### config.mk
export PLATFORM = asap7
export DESIGN_NAME = serial_pwd_unlock
export DESIGN_NICKNAME = d
export VERILOG_FILES = /design/src/rtl/serial_unlock_pkg.sv /design/src/rtl/serial_unlock_lockout_timer.sv /design/src/rtl/serial_pwd_unlock.sv
export SDC_FILE = /design/constraint.sdc
export NUM_CORES = 1
export LEC_CHECK = 0
export ABC_AREA = 1
export BUFFER_PORTS_ARGS = -buffer_cell BUFx4_ASAP7_75t_R
export CORE_AREA = 0.8 0.8 4.9 5.1
export CORNER = BC
export CTS_CLUSTER_SIZE = 10
export DETAILED_ROUTE_END_ITERATION = 10
export DIE_AREA = 0 0 5.7 5.9
export HOLD_SLACK_MARGIN = 5.0
export SKIP_CTS_REPAIR_TIMING = 1
export SYNTH_ARGS = -nofsm -noshare
export SYNTH_HDL_FRONTEND = slang
export SYNTH_SLANG_ARGS = --single-unit
### constraint.sdc
# times in ps, capacitances in fF
create_clock -name clk -period 185 [get_ports clk]
set_clock_uncertainty 10 [all_clocks]
set_input_delay 9.25 -clock clk [delete_from_list [all_inputs] [get_ports clk]]
set_output_delay 9.25 -clock clk [all_outputs]
set_load 0.5 [all_outputs]
### src/rtl/serial_unlock_pkg.sv
// Shared types and width helpers for the serial password unlock block.
package serial_unlock_pkg;

    // Frame-level controller states; LOCKOUT is only reachable when the
    // attempt-limit feature is built in.
    typedef enum logic [1:0] {
        IDLE    = 2'd0,
        COLLECT = 2'd1,
        LOCKOUT = 2'd2
    } unlock_state_t;

    // Bit index inside a frame spans 0 .. pwd_len-1.
    function automatic int bit_cnt_width(input int pwd_len);
        return (pwd_len < 2) ? 1 : $clog2(pwd_len);
    endfunction

    // Failed-attempt counter must be able to hold max_attempts itself.
    function automatic int attempt_width(input int max_attempts);
        return (max_attempts < 1) ? 1 : $clog2(max_attempts + 1);
    endfunction

    // Lockout timer holds lockout_cycles-1 down to 0.
    function automatic int timer_width(input int lockout_cycles);
        return (lockout_cycles < 2) ? 1 : $clog2(lockout_cycles);
    endfunction

endpackage

### src/rtl/serial_unlock_lockout_timer.sv
// Load/decrement down-counter used to time the lockout window.
// done is high whenever the count has reached zero.
module serial_unlock_lockout_timer #(
    parameter int W = 4
) (
    input  logic         clk,
    input  logic         reset,
    input  logic         load,
    input  logic [W-1:0] load_value,
    output logic         done
);

    logic [W-1:0] r_count;

    // Load has priority; otherwise count down and park at zero.
    always_ff @(posedge clk) begin
        if (reset) begin
            r_count <= '0;
        end else if (load) begin
            r_count <= load_value;
        end else if (r_count != '0) begin
            r_count <= r_count - 1'b1;
        end
    end

    assign done = (r_count == '0);

endmodule

### src/rtl/serial_pwd_unlock.sv
// Serial password checker: collects PWD_LEN bits per frame (MSB first) and
// pulses unlock or pwd_incorrect combinationally on the last handshake.
// Optional attempt-limit lockout is enabled by defining SERIAL_UNLOCK_LOCKOUT_EN.
module serial_pwd_unlock
    import serial_unlock_pkg::*;
#(
    parameter int                 PWD_LEN        = 4,
    parameter logic [PWD_LEN-1:0] DEFAULT_PWD    = 4'b1011,
    parameter int                 MAX_ATTEMPTS   = 3,
    parameter int                 LOCKOUT_CYCLES = 16
) (
    input  logic               clk,
    input  logic               reset,
    input  logic               serial_valid,
    input  logic               serial_data,
    output logic               serial_ready,
    input  logic               pwd_load,
    input  logic [PWD_LEN-1:0] pwd_value,
    output logic               unlock,
    output logic               pwd_incorrect,
    output logic               locked_out
);

    localparam int             BW       = bit_cnt_width(PWD_LEN);
    localparam logic [BW-1:0]  LAST_IDX = BW'(PWD_LEN - 1);

    unlock_state_t      r_state, w_state_next;
    logic [BW-1:0]      r_bit_cnt, w_bit_cnt_next;
    logic               r_mismatch, w_mismatch_next;
    logic [PWD_LEN-1:0] r_pwd, w_pwd_next;

    logic          w_locked;
    logic          w_ready;
    logic          w_accept;
    logic          w_last;
    logic          w_bit_match;
    logic [BW-1:0] w_bit_idx;
    logic          w_unlock;
    logic          w_incorrect;
    logic          w_lock_enter;
    logic          w_lock_exit;

`ifdef SERIAL_UNLOCK_LOCKOUT_EN
    localparam int AW = attempt_width(MAX_ATTEMPTS);
    localparam int TW = timer_width(LOCKOUT_CYCLES);

    logic [AW-1:0] r_attempts, w_attempts_next;
    logic          w_timer_done;

    serial_unlock_lockout_timer #(
        .W (TW)
    ) u_lockout_timer (
        .clk        (clk),
        .reset      (reset),
        .load       (w_lock_enter),
        .load_value (TW'(LOCKOUT_CYCLES - 1)),
        .done       (w_timer_done)
    );

    // The failing verdict that reaches MAX_ATTEMPTS sends us into lockout.
    assign w_lock_enter = w_incorrect && (r_attempts == AW'(MAX_ATTEMPTS - 1));
    assign w_lock_exit  = w_timer_done;
    assign w_locked     = (r_state == LOCKOUT);

    // Consecutive-failure count: cleared by a match or by leaving lockout.
    always_comb begin
        w_attempts_next = r_attempts;
        if (r_state == LOCKOUT && w_timer_done) begin
            w_attempts_next = '0;
        end else if (w_unlock) begin
            w_attempts_next = '0;
        end else if (w_incorrect) begin
            w_attempts_next = r_attempts + 1'b1;
        end
    end

    // Attempt counter register.
    always_ff @(posedge clk) begin
        if (reset) begin
            r_attempts <= '0;
        end else begin
            r_attempts <= w_attempts_next;
        end
    end
`else
    // Unlimited retries: LOCKOUT is never entered, and if it were it exits at once.
    logic w_unused_cfg;
    assign w_unused_cfg = (MAX_ATTEMPTS > 0) ^ (LOCKOUT_CYCLES > 0);
    assign w_lock_enter = 1'b0;
    assign w_lock_exit  = 1'b1;
    assign w_locked     = 1'b0;
`endif

    assign w_ready     = !reset && !w_locked && !pwd_load;
    assign w_accept    = serial_valid && w_ready;
    assign w_last      = (r_bit_cnt == LAST_IDX);
    assign w_bit_idx   = LAST_IDX - r_bit_cnt;
    assign w_bit_match = (serial_data == r_pwd[w_bit_idx]);
    // bit_cnt is 0 in IDLE and PWD_LEN >= 2, so w_last only fires in COLLECT.
    assign w_unlock    = w_accept && w_last && !r_mismatch && w_bit_match;
    assign w_incorrect = w_accept && w_last && (r_mismatch || !w_bit_match);

    // Next-state logic: password load aborts a frame, each accepted bit
    // advances it, the last bit returns to IDLE (or LOCKOUT on the final failure).
    always_comb begin
        w_state_next    = r_state;
        w_bit_cnt_next  = r_bit_cnt;
        w_mismatch_next = r_mismatch;
        w_pwd_next      = r_pwd;
        case (r_state)
            IDLE, COLLECT: begin
                if (pwd_load) begin
                    w_pwd_next      = pwd_value;
                    w_state_next    = IDLE;
                    w_bit_cnt_next  = '0;
                    w_mismatch_next = 1'b0;
                end else if (w_accept) begin
                    if (w_last) begin
                        w_state_next    = w_lock_enter ? LOCKOUT : IDLE;
                        w_bit_cnt_next  = '0;
                        w_mismatch_next = 1'b0;
                    end else begin
                        w_state_next    = COLLECT;
                        w_bit_cnt_next  = r_bit_cnt + 1'b1;
                        w_mismatch_next = r_mismatch || !w_bit_match;
                    end
                end
            end
            LOCKOUT: begin
                if (w_lock_exit) begin
                    w_state_next = IDLE;
                end
            end
            default: begin
                w_state_next    = IDLE;
                w_bit_cnt_next  = '0;
                w_mismatch_next = 1'b0;
            end
        endcase
    end

    // State and frame registers; reset restores the default password.
    always_ff @(posedge clk) begin
        if (reset) begin
            r_state    <= IDLE;
            r_bit_cnt  <= '0;
            r_mismatch <= 1'b0;
            r_pwd      <= DEFAULT_PWD;
        end else begin
            r_state    <= w_state_next;
            r_bit_cnt  <= w_bit_cnt_next;
            r_mismatch <= w_mismatch_next;
            r_pwd      <= w_pwd_next;
        end
    end

    assign serial_ready  = w_ready;
    assign unlock        = w_unlock;
    assign pwd_incorrect = w_incorrect;
    assign locked_out    = w_locked;

endmodule

* Word-level counts from Yosys, hierarchy flattened
Cells that the tools add are included.
** Storage, ports and cells
- Output and inout bits :: 4
- Register bits :: 9
- Word-level logic and storage cells :: 41
- Bits of input ports :: 9
** Operators by class
- Equality and inequality tests :: 5
- Mux-type cells :: 11
- Reductions and logical operators :: 16
- Bitwise gates (word level) :: 2
- Order comparisons :: 1
- Add/subtract/negate cells :: 2
** Operators with widths (number)
- $logic_and 1x1->1 :: 6
- $mux 2 :: 3
- $mux 1 :: 5
- $eq 2x2->1 const B :: 2
- $logic_not 1->1 :: 4
- $pmux 2 s2 :: 1
- $reduce_and 2->1 :: 2
- $lt 2x3->1 const B :: 1
- $ne 3x3->1 const B :: 1
- $reduce_or 3->1 :: 1
- $add 2x1->2 const B :: 1
- $bmux 1 s2 :: 1
- $eq 2x1->1 const B :: 1
- $logic_not 2->1 :: 1
- $not 1->1 :: 2
- $pmux 1 s2 :: 1
- $reduce_or 2->1 :: 1
- $sub 2x2->2 const A :: 1
- $eq 1x1->1 :: 1
- $logic_or 1x1->1 :: 1

* Depth between registers and ports, before layout
Gate-level depths: netlist of the first run.
- Word-level depth :: 10
- Gate-level depth with buffers :: 7
- Mapped depth without buffers :: 7

* Worst setup path before layout of the first run
No wires, ideal clock.
- Kind :: register to register
- Start point :: register r_bit_cnt[0]
- End point :: register r_mismatch
- Setup slack :: 30.4 ps
- Library setup time :: 15.1 ps
- Buffers on the path :: 0
- Arrival time :: 129.5 ps
- Stages on the path, launching flop included :: 8
- Clock period less this slack :: 154.6 ps
- Data required time :: 159.9 ps
- Cells stage by stage :: DFFHQNx1 INVx2 NOR2x1 NOR2x1 OAI21x1 NAND2x1 OAI21x1 AOI21x1
** Between the ends
- Longest elaborated chain between the ends :: 10
- Elaborated cells on any way between the ends :: 11
- Those cells by class :: add/sub (1); eq/ne (2); mux (6); reduce/logical (2)
** Ends and longest elaborated chain
- from (decl) :: line serial_pwd_unlock.sv:28 : logic [BW-1:0] r_bit_cnt, w_bit_cnt_next;
- from (signal assigned) :: line serial_pwd_unlock.sv:151 : r_bit_cnt <= w_bit_cnt_next;
- $sub 2x2->2 :: line serial_pwd_unlock.sv:97 : assign w_bit_idx = LAST_IDX - r_bit_cnt;
- $bmux 1 s2 :: line serial_pwd_unlock.sv:98 : assign w_bit_match = (serial_data == r_pwd[w_bit_idx]);
- $mux 1 (implied by the code) :: line serial_pwd_unlock.sv:98
- $eq 1x1->1 :: line serial_pwd_unlock.sv:98
- $logic_not 1->1 :: line serial_pwd_unlock.sv:125 : w_mismatch_next = r_mismatch || !w_bit_match;
- $logic_or 1x1->1 :: line serial_pwd_unlock.sv:125
- $mux 1 (*) :: line serial_pwd_unlock.sv:118 : if (w_last) begin
- $mux 1 (*) :: line serial_pwd_unlock.sv:117 : end else if (w_accept) begin
- $mux 1 (*) :: line serial_pwd_unlock.sv:112 : if (pwd_load) begin
- $pmux 1 s2 (*) :: line serial_pwd_unlock.sv:110 : case (r_state)
- to (signal assigned) :: line serial_pwd_unlock.sv:152 : r_mismatch <= w_mismatch_next;
- to (decl) :: line serial_pwd_unlock.sv:29 : logic r_mismatch, w_mismatch_next;
Mark *: on every way between the ends. The rest lies on a longest branch, timed or not. The select of a mux whose other input is x is not followed.
A chain may end at the register's enable or synchronous reset.

* Worst setup path in the final report of the first run
- Start point :: register r_bit_cnt[0]
- End point :: output port pwd_incorrect
** Between the ends
- Longest elaborated chain between the ends :: 7
- Elaborated cells on any way between the ends :: 9
- Those cells by class :: add/sub (1); eq/ne (2); mux (2); reduce/logical (4)
** Ends and longest elaborated chain
- $sub 2x2->2 :: line serial_pwd_unlock.sv:97
- $bmux 1 s2 :: line serial_pwd_unlock.sv:98
- $mux 1 (implied by the code) :: line serial_pwd_unlock.sv:98
- $eq 1x1->1 :: line serial_pwd_unlock.sv:98
- $logic_not 1->1 :: line serial_pwd_unlock.sv:101 : assign w_incorrect = w_accept && w_last && (r_mismatch || !w_bit_match);
- $logic_or 1x1->1 :: line serial_pwd_unlock.sv:101
- $logic_and 1x1->1 (*) :: line serial_pwd_unlock.sv:101
- to (decl) :: line serial_pwd_unlock.sv:20 : output logic pwd_incorrect,
Marked as above.

==> results of run 1 <==
[registers in the layout (all words and copies together), names as in the netlist]
register    count
r_mismatch      1
r_bit_cnt       2
r_pwd           4
[critical path: stages, from the launching register on]
cell                  delay [ps]
DFFHQNx2_ASAP7_75t_R          49
BUFx3_ASAP7_75t_R             18
OAI21x1_ASAP7_75t_R            9
NOR2x1_ASAP7_75t_R            14
OAI21x1_ASAP7_75t_R           13
NAND2x1_ASAP7_75t_R           12
OA21x2_ASAP7_75t_R            20
BUFx6f_ASAP7_75t_R            11
[placed cells by master, fill, tap and decap left out, drive strengths merged]
cell / count
AND2: 1
OAI21: 7
OA211: 1
INV: 6
AOI21: 4
BUF: 31
NOR2: 5
NOR3: 2
OR2: 1
AND3: 2
DFFHQN: 7
TIELO: 1
NAND2: 2
AO21: 3
OA21: 3
[layer usage]
layer / vias up / wire length (um)
M7: - / 0
M6: 0 / 0
M5: 0 / 6
M4: 9 / 6
M3: 19 / 54
M2: 258 / 41
M1: 211 / -
[final timing paths]
check | endpoint | depth (start not counted) | startpoint | slack (ps)
max reg2reg | r_mismatch$_SDFFE_PP0P_ | 8 | r_bit_cnt[0]$_SDFFE_PP0P_ | 24
min | r_pwd[1]$_SDFFE_PP1P_ | 4 | reset | 5
min reg2reg | r_pwd[1]$_SDFFE_PP1P_ | 1 | r_pwd[1]$_SDFFE_PP1P_ | 27
max | pwd_incorrect | 7 | r_bit_cnt[0]$_SDFFE_PP0P_ | -9
[final cells by class]
cell class,count,area share
repair buffers,27,0.2578
tie cells,1,0.004658
clock buffers,4,0.03106
well taps,30,0.09317
flip-flops and latches,7,0.2189
multi-input cells,31,0.3618
inverters,6,0.03261
[stage by stage]
stage                     hold WS, ps  instance area (um^2)
after detailed placement        16.42                 7.771
after floorplan                 1.916                 6.226
after global placement          16.12                 7.771
after global routing            5.892                 9.390
after CTS                      -13.72                 8.063
final                           5.163                 9.390
[power by group through the flow]
stage / Combinational, uW / Sequential (uW) / Clock (uW)
2_1_floorplan: 24.9 / 66.2 / 0
3_3_place_gp: 30.6 / 66.6 / 0
3_5_place_dp: 30.7 / 66.6 / 0
4_1_cts: 30.8 / 65.0 / 50.6
5_1_grt: 43.8 / 65.1 / 53.2
6_report: 41.7 / 64.8 / 50.9
[logic make-up after synthesis]
kind of cell / count (synthesis) / share of synthesized area
buf+inv: 9 / 0.1194
simple gates: 13 / 0.2295
compound gates: 18 / 0.3162
other cells: 1 / 0.007026
flops: 7 / 0.3279
==> impl_results.md, run 1 <==
- Combinational Power Share: 0.265
- Post-route core utilization: 0.5724
- Ys async rst share: 0
- Worst-Skew Late Latency: roughly 27 ps
- H-tree depth: 1
- Fraction of the yosys area taken by sequential cells: 0.3279
- Final critical delay including setup and external delays: 193.6 ps
- DIE WIDTH: ~5.7 um
- Worst-path fanout max: 4
- Setup TNS after final layout: -11.49 ps
- Clock-pin slew reported for the worst setup and hold paths after clock tree synthesis: around 11 ps
- Rel. slew slack: 0.9206
- Grt total ovfl: 0
- Placement Setup Slack: about 11 ps
- Required time at the endpoint of the critical path: 166 ps
- Static leakage: 0.005656 uW
- Maximum number of pins on one net before global-route repair: 10
- Final max-slew violation count: 0
- Gr busiest metal: M2
- Detailed placement HPWL: 77.60 um
- Area of the multi-input gates: approximately 3.4 um^2
- Outcome: finished, violations left
- Weighted congestion at the end of routability-driven global placement: a little under 0.5
- Die Outline Area: around 34 um^2
- Fraction of layout instances using a drive strength above 1: 0.5658
- Nature of the critical path startpoint: flip-flop
- Total iterations of the first detailed-routing run: 2
- Part of the power in registers: 0.411
- Maximum number of buffers from clock root to sink: 2
- Path class of the lowest-slack min-delay path: input pin to flip-flop
- Initial cell density of the core: 0.3796
- Number of buffers inserted by port buffering: 11
- Top-level I/O count: 13
- Number of unique standard cell types used by synthesis: 19
- YS warnings: 1
- Setup repair after global routing missed its margin: yes
- Standard-cell rows: 15
- Final cell count without fillers: about 110
- Global-route wire length before repair: 163 um
- Wire length per cell: around 1.0 um
- Final hold violations: 0
- TritonCTS clock tree: done
- Cell Area, Synth: about 6.2 um^2
- Data arrival time of the critical path: 174 ps
- Sw Ratio: 0.2844
- Initial DRC Count: 2
- Number of buffers created by CTS: 3
- Antenna violation net count after detailed routing: 0
- Synth top area cells: DFFHQNx1_ASAP7_75t_R, OAI21x1_ASAP7_75t_R, AOI21x1_ASAP7_75t_R
- Fmax: 5164 MHz
- Worst setup EP type: output pin
- Sum of internal, switching and leakage power: between 150 and 200 uW
- Number of nets produced by synthesis: 57
- Share of the synthesized area in the top cell type: 0.3279
- Antenna Diode Count: 0
- Mapped Avg Cell Area: around 0.13 um^2
- Clock share of power: 0.324
- Number of remaining DRC errors: 0
- Ys flop type: DFFHQNx1_ASAP7_75t_R
- M4 Resource Use GR: 0.01601
- Synthesized instance count: between 40 and 50
- Final worst setup slack: -8.648 ps
- Actual slew at the worst max-slew pin: around 25 ps
- Part of the cycle the worst path needs: 1.047
- Root cell of the clock tree: BUFx2_ASAP7_75t_R
- Violated checks: negative setup slack
- Internal cell power: approximately 110 uW
- Net switching power of the design: about 45 uW
- Cell taking the most area after synthesis: DFFHQNx1_ASAP7_75t_R
- Most frequent cells after synthesis: DFFHQNx1_ASAP7_75t_R, OAI21x1_ASAP7_75t_R, AOI21x1_ASAP7_75t_R, INVx1_ASAP7_75t_R, NOR2x1_ASAP7_75t_R
- Number of sinks driven by the clock tree: 7
- Sequential cell area: slightly above 2 um^2
- Final Setup Violations: 2
- Total global-route track usage: 0.03870
- M2 Resource Use GR: 0.07750
- Via count of the first global-routing pass: roughly 430
- Total length of routed wires: between 100 and 150 um
- Vias/cell: about 4.7
- Routing usage on M3: 0.07199
- Maximum vdd drop: 0.003432 V
- Final layout net count: between 80 and 90
- Area added between synthesis and finish: 50.81%
- Maximum capacitance violations: 0
- Placed cells: 86
- Fillers: 99
- Type of the worst setup path: flip-flop to output pin
- Core area: about 16 um^2
- Cell area power density: approximately 17,000 nW/um^2
- Y dimension of the die: between 5 and 6 um
- Vias: ~500
- Flop and latch count out of synthesis: 7
Power figures use the tool's default switching activity.
==> run 2: changes to the inputs <==
- clock period: 185 -> 175 ps (I/O delays scaled with it)
==> run 2 against run 1 <==
The flow still finishes with violations (negative setup slack). Sequential power up 6.0%. Setup slack worse by 11 ps. Sequential cell count unchanged. Register-to-register slack worse by 2 ps. Sequential share of layout area down 0.14 points. Largest power group unchanged. Highest routed layer unchanged.
==> impl_results.md, run 2 (synthesized netlist as in run 1, its figures left out) <==
- Outcome: finished, violations left (unchanged)
- Violated checks: negative setup slack (unchanged)
- Weighted congestion at the end of routability-driven global placement: 0.4777 (was 0.4877)
- Global-route wire length before repair: 171 um (was 163 um)
- Total length of routed wires: 120 um (was 108 um)
- Maximum number of buffers from clock root to sink: 2 (unchanged)
- Post-route core utilization: 0.5760 (was 0.5724)
- Cell area power density: 17,620 nW/um^2 (was 16,770 nW/um^2)
- Wire length the detailed router placed on M2: 45 um (was 41 um)
- Detailed placement HPWL: 81 um (was 77.60 um)
- Final worst setup slack: -19.57 ps (was -8.648 ps)
- Initial DRC Count: 4 (was 2)
- Vias: 509 (was 497)
- Maximum number of pins on one net before global-route repair: 10 (unchanged)
- Rel. slew slack: 0.9097 (was 0.9206)
- Type of the worst setup path: flip-flop to output pin (unchanged)
- Most common cell after layout, fill and taps aside: BUFx2_ASAP7_75t_R (unchanged)
- Placement Setup Slack: 3.597 ps (was 10.57 ps)
- Core area: 16.40 um^2 (unchanged)
- Beginning of the worst register-to-register path: r_bit_cnt[0]$_SDFFE_PP0P_ (unchanged)
- Standard-cell rows: 15 (unchanged)
- Max FFs per register: 4 (unchanged)
- Grt total ovfl: 0 (unchanged)
- Final Setup Violations: 2 (unchanged)
- Highest-count cells in the layout ignoring fill and taps: BUFx2_ASAP7_75t_R, BUFx4_ASAP7_75t_R, OAI21x1_ASAP7_75t_R (unchanged)
- Final max-slew violation count: 0 (unchanged)
- Min-delay src: reset (unchanged)
- Worst setup EP type: output pin (unchanged)
- Largest registers: r_pwd x4, r_bit_cnt x2, r_mismatch x1 (unchanged)
- Clock share of power: 0.331 (was 0.324)
- Part of the cycle the worst path needs: 1.112
- Root cell of the clock tree: BUFx2_ASAP7_75t_R (unchanged)
- Static leakage: 0.005617 uW (was 0.005656 uW)
- Total iterations of the first detailed-routing run: 2 (unchanged)
- Part of the power in registers: 0.413 (was 0.411)
- Clock-pin slew reported for the worst setup and hold paths after clock tree synthesis: 13 ps (was 11 ps)
- Internal cell power: 117.7 uW (was 112.7 uW)
- Initial cell density of the core: 0.3796 (unchanged)
- Vias/cell: 4.802 (was 4.689)
- TritonCTS clock tree: done (unchanged)
- Combinational Power Share: 0.256 (was 0.265)
- Number of sinks driven by the clock tree: 7 (unchanged)
- Detailed-routed wire length on M4: 5 um (was 6 um)
- Area of the multi-input gates: 3.499 um^2 (was 3.397 um^2)
- Maximum vdd drop: 0.002935 V (was 0.003432 V)
- Top-level I/O count: 13 (unchanged)
- Nature of the critical path startpoint: flip-flop (unchanged)
- Sw Ratio: 0.2925 (was 0.2844)
- Area added between synthesis and finish: 51.75% (was 50.81%)
- Final layout net count: 86 (unchanged)
- Worst-Skew Late Latency: 28 ps (was 27 ps)
- Routed wire length on M3: 63 um (was 54 um)
- Setup repair after global routing missed its margin: yes (unchanged)
- Top reg by flops: r_pwd (unchanged)
- DIE WIDTH: 5.700 um (unchanged)
- Antenna violation net count after detailed routing: 0 (unchanged)
- Final critical delay including setup and external delays: roughly 200 ps
- Critical path startpoint: r_bit_cnt[0]$_SDFFE_PP0P_ (unchanged)
- Setup TNS after final layout: -37.50 ps (was -11.49 ps)
- Number of buffers inserted by port buffering: 11 (unchanged)
- Number of stages on the worst hold path: 4 (unchanged)
- Data arrival time of the critical path: 176 ps (was 174 ps)
- Path class of the lowest-slack min-delay path: input pin to flip-flop (unchanged)
- Required time at the endpoint of the critical path: 156 ps (was 166 ps)
- Maximum capacitance violations: 0 (unchanged)
- Final hold violations: 0 (unchanged)
- Antenna Diode Count: 0 (unchanged)
- Number of remaining DRC errors: 0 (unchanged)
- Sequential cell area: 2.056 um^2 (unchanged)
- Actual slew at the worst max-slew pin: 28.91 ps (was 25.40 ps)
- Fmax: just over 5000 MHz
- Die Outline Area: 33.63 um^2 (unchanged)
- Via count of the first global-routing pass: 478 (was 432)
- Net switching power of the design: 48.69 uW (was 44.78 uW)
- Fraction of layout instances using a drive strength above 1: 0.5658 (unchanged)
- Fillers: 101 (was 99)
- Y dimension of the die: 5.900 um (unchanged)
- Register-to-Register Path Depth: 7 (was 8)
- Number of buffers created by CTS: 3 (unchanged)
- Total global-route track usage: 0.04003 (was 0.03870)
- Worst-path fanout max: 5 (was 4)
- H-tree depth: 1 (unchanged)
- Wire length per cell: 1.132 um (was 1.019 um)
[run 2: per-stage QoR]
stage	std cells	power, uW	cell area (um^2)	hold slack, ps
CTS	92	156.7	8.238	-14.90
global route	106	170.5	9.448	6.672
finish	106	166.4	9.448	5.302
global placement	88	104.2	7.946	15.76
detailed placement	88	104.4	7.946	15.62
floorplan	48	96.34	6.226	1.416
[run 2: critical path: stages, from the launching register on]
cell and delay [ps]:
DFFHQNx2_ASAP7_75t_R 52, INVx2_ASAP7_75t_R 14, NOR2x1_ASAP7_75t_R 10, NOR2x1_ASAP7_75t_R 14
OAI21x1_ASAP7_75t_R 9, NAND2x1_ASAP7_75t_R 17, OA21x2_ASAP7_75t_R 20, BUFx6f_ASAP7_75t_R 11
[run 2: metal layers]
layer	vias to the layer above	share of wire	GRT usage
M7	-	0	0
M6	0	0	0
M5	0	0.050	0.02365
M4	10	0.042	0.01478
M3	20	0.53	0.08383
M2	268	0.38	0.07335
M1	211	-	-
[run 2: layout make-up]
class,count,area share
multi-input cells,31,0.3704
repair buffers,27,0.2531
flip-flops and latches,7,0.2176
well taps,30,0.09259
clock buffers,4,0.03086
inverters,6,0.03086
tie cells,1,0.004630
[run 2: worst paths after layout]
path	end	slack, ps
setup / recovery	pwd_incorrect	-20
setup reg to reg	r_mismatch$_SDFFE_PP0P_	22
hold reg to reg	r_pwd[0]$_SDFFE_PP1P_	31
hold / removal	r_pwd[0]$_SDFFE_PP1P_	5
[run 2: power groups by stage]
stage	clock network (uW)	logic, uW	registers [uW]
4_1_cts	53.9	34.3	68.5
3_5_place_dp	0	34.2	70.2
3_3_place_gp	0	34.0	70.2
2_1_floorplan	0	26.4	70.0
5_1_grt	56.8	44.6	69.1
6_report	55.1	42.6	68.7
==> run 3: changes to the inputs <==
==> constraint.sdc (replaced) <==
# times in ps, capacitances in fF
create_clock -name clk -period 175 [get_ports clk]
set_clock_uncertainty 10 [all_clocks]
set_input_delay 35 -clock clk [delete_from_list [all_inputs] [get_ports clk]]
set_output_delay 35 -clock clk [all_outputs]
set_load 0.5 [all_outputs]
==> run 3 against run 2 <==
The flow still finishes with violations (negative setup slack). Highest routed layer unchanged. Non-clock buffer count decreased by 4. Power is 1.8% lower. Largest power group unchanged. Sequential cell count unchanged.
==> impl_results.md, run 3 (synthesized netlist as in run 1, its figures left out) <==
- Initial DRC Count: 0 (was 4)
- Data arrival time of the critical path: 170 ps (was 176 ps)
- Maximum vdd drop: 0.003496 V (was 0.002935 V)
- Family with the most delay on the worst path: flip-flops (unchanged)
- Final max-slew violation count: 0 (unchanged)
- Number of stages on the worst hold path: 3 (was 4)
- Number of remaining DRC errors: 0 (unchanged)
- Total global-route track usage: 0.04376 (was 0.04003)
- Setup repair after global routing missed its margin: yes (unchanged)
- Worst-Skew Late Latency: 27 ps (was 28 ps)
- Final critical delay including setup and external delays: 215.0 ps (was 194.6 ps)
- Maximum number of pins on one net before global-route repair: 9 (was 10)
- Standard-cell rows: 15 (unchanged)
- Max FFs per register: 4 (unchanged)
- DIE WIDTH: 5.700 um (unchanged)
- Antenna Diode Count: 0 (unchanged)
- Worst slack on hold paths: 15.57 ps (was 5.302 ps)
- Final layout net count: 82 (was 86)
- Number of buffers created by CTS: 3 (unchanged)
- Cell with the largest stage delay on the worst path: DFFHQNx2_ASAP7_75t_R (unchanged)
- Final worst setup slack: -40.03 ps (was -19.57 ps)
- TritonCTS clock tree: done (unchanged)
- Clock-pin slew reported for the worst setup and hold paths after clock tree synthesis: 11 ps (was 13 ps)
- Reg-to-reg setup timing slack: 13 ps (was 22 ps)
- Post-route cell area: 9.185 um^2 (was 9.448 um^2)
- Area added between synthesis and finish: 47.53% (was 51.75%)
- Placed cell area: 8.835 um^2 (was 7.946 um^2)
- Number of buffers inserted by port buffering: 11 (unchanged)
- Worst-path fanout max: 4 (was 5)
- Maximum capacitance violations: 0 (unchanged)
- H-tree depth: 1 (unchanged)
- Cell type with the highest occurrence count on the critical path: NOR2x1_ASAP7_75t_R (unchanged)
- Path class of the lowest-slack min-delay path: input pin to flip-flop (unchanged)
- Fillers: 110 (was 101)
- Antenna violation net count after detailed routing: 0 (unchanged)
- Rel. slew slack: 0.9168 (was 0.9097)
- Placement Setup Slack: -13.75 ps (was 3.597 ps)
- Most common cell after layout, fill and taps aside: BUFx3_ASAP7_75t_R (was BUFx2_ASAP7_75t_R)
- Final hold violations: 0 (unchanged)
- Static leakage: 0.005740 uW (was 0.005617 uW)
- Fmax: 4651 MHz (was 5139 MHz)
- Highest-count cells in the layout ignoring fill and taps: BUFx3_ASAP7_75t_R, BUFx4_ASAP7_75t_R, OAI21x1_ASAP7_75t_R (was BUFx2_ASAP7_75t_R, BUFx4_ASAP7_75t_R, OAI21x1_ASAP7_75t_R)
- Total length of routed wires: 105 um (was 120 um)
- Outcome: finished, violations left (unchanged)
- Cell area power density: 17,790 nW/um^2 (was 17,620 nW/um^2)
- Register-to-Register Path Depth: 8 (was 7)
- Y dimension of the die: 5.900 um (unchanged)
- Detailed placement HPWL: 92 um (was 81 um)
- Grt total ovfl: 0 (unchanged)
- Vias: 478 (was 509)
- Weighted congestion at the end of routability-driven global placement: 0.4758 (was 0.4777)
- Worst setup EP type: output pin (unchanged)
- Largest registers: r_pwd x4, r_bit_cnt x2, r_mismatch x1 (unchanged)
- Top-level I/O count: 13 (unchanged)
- Number of sinks driven by the clock tree: 7 (unchanged)
- Type of the worst setup path: flip-flop to output pin (unchanged)
- Vias/cell: 4.686 (was 4.802)
- Maximum number of buffers from clock root to sink: 2 (unchanged)
- Setup TNS after final layout: -78.38 ps (was -37.50 ps)
- Detailed-routed wire length on M4: 6 um (was 5 um)
- End of the worst hold path: r_pwd[1]$_SDFFE_PP1P_ (was r_pwd[0]$_SDFFE_PP1P_)
- Min-delay src: pwd_value[1] (was reset)
- Die Outline Area: 33.63 um^2 (unchanged)
- Beginning of the worst register-to-register path: r_bit_cnt[0]$_SDFFE_PP0P_ (unchanged)
- Core area: 16.40 um^2 (unchanged)
- Crit path buf inv count: 2 (unchanged)
- Final Setup Violations: 2 (unchanged)
- Worst stage delay on the critical path: 50 ps (was 52 ps)
- Nature of the critical path startpoint: flip-flop (unchanged)
- Routed wire length on M3: 49 um (was 63 um)
- Capturing point of the worst reg2reg path: r_mismatch$_SDFFE_PP0P_ (unchanged)
- Violated checks: negative setup slack (unchanged)
- Part of the cycle the worst path needs: 1.229 (was 1.112)
- Wire length the detailed router placed on M2: 43 um (was 45 um)
- Global-route wire length before repair: 185 um (was 171 um)
- Via count of the first global-routing pass: 492 (was 478)
- Actual slew at the worst max-slew pin: 26.64 ps (was 28.91 ps)
- Root cell of the clock tree: BUFx2_ASAP7_75t_R (unchanged)
- Critical Path, Cell by Cell: INVx2, NOR2x1, NOR2x1, OAI21x1, NAND2x1, OA21x2, BUFx6f (unchanged)
- Top reg by flops: r_pwd (unchanged)
- Required time at the endpoint of the critical path: 130 ps (was 156 ps)
- Fraction of layout instances using a drive strength above 1: 0.5417 (was 0.5658)
- Initial cell density of the core: 0.3796 (unchanged)
- Wire length per cell: 1.029 um (was 1.132 um)
- Total iterations of the first detailed-routing run: 1 (was 2)
run 3: changes by cell type in the layout (fill, tap and decap cells not counted), sizes merged:
cell  before  now
BUF       31   27
run 3: power by group:
part           total, uW  switching [uW]  internal [uW]
sequential          68.5            3.67           64.9
combinational       41.9            19.0           22.9
clock               53.0            22.9           30.1
run 3: final cells by class:
| class | instances | area [um^2] | area share |
|---|---|---|---|
| timing repair buffer | 23 | 2.231 | 0.2429 |
| sequential | 7 | 2.056 | 0.2238 |
| clock buffer | 4 | 0.2916 | 0.03175 |
| multi-input combinational | 31 | 3.397 | 0.3698 |
| inverter | 6 | 0.2916 | 0.03175 |
| tie | 1 | 0.04374 | 0.004762 |
| tap | 30 | 0.8748 | 0.09524 |
run 3: metrics by stage:
| step | power (uW) | util | std cells |
|---|---|---|---|
| 2_1_floorplan | 96.57 | - | 48 |
| 5_1_grt | 169.7 | 0.5600 | 102 |
| 6_report | 163.4 | 0.5600 | 102 |
| 4_1_cts | 164.2 | 0.5564 | 102 |
| 3_3_place_gp | 112.0 | 0.5387 | 98 |
| 3_5_place_dp | 112.2 | 0.5387 | 98 |
run 3: metal layers:
metal	track usage	up-vias	share of wire
M6	0	0	0
M1	-	203	-
M7	0	-	0
M3	0.08481	25	0.47
M2	0.07892	241	0.41
M4	0.02340	9	0.057
M5	0.02891	0	0.057
run 3: worst max-delay path by stage:
stage                    end                       from  cells after the start  slack, ps
2_1_floorplan  pwd_incorrect  r_bit_cnt[0]$_SDFFE_PP0P_                      6          1
3_3_place_gp   pwd_incorrect  r_bit_cnt[0]$_SDFFE_PP0P_                      7        -12
4_1_cts        pwd_incorrect  r_bit_cnt[0]$_SDFFE_PP0P_                      7        -45
5_1_grt        pwd_incorrect  r_bit_cnt[0]$_SDFFE_PP0P_                      7        -47
3_5_place_dp   pwd_incorrect  r_bit_cnt[0]$_SDFFE_PP0P_                      7        -14
6_report       pwd_incorrect  r_bit_cnt[0]$_SDFFE_PP0P_                      7        -40
run 3: worst reg2reg max path: cells and delay by family (launching register included):
| family | cells | stage delay, ps |
|---|---|---|
| compound gates | 3 | 26 |
| buf+inv | 2 | 29 |
| flops | 1 | 50 |
| simple gates | 3 | 39 |
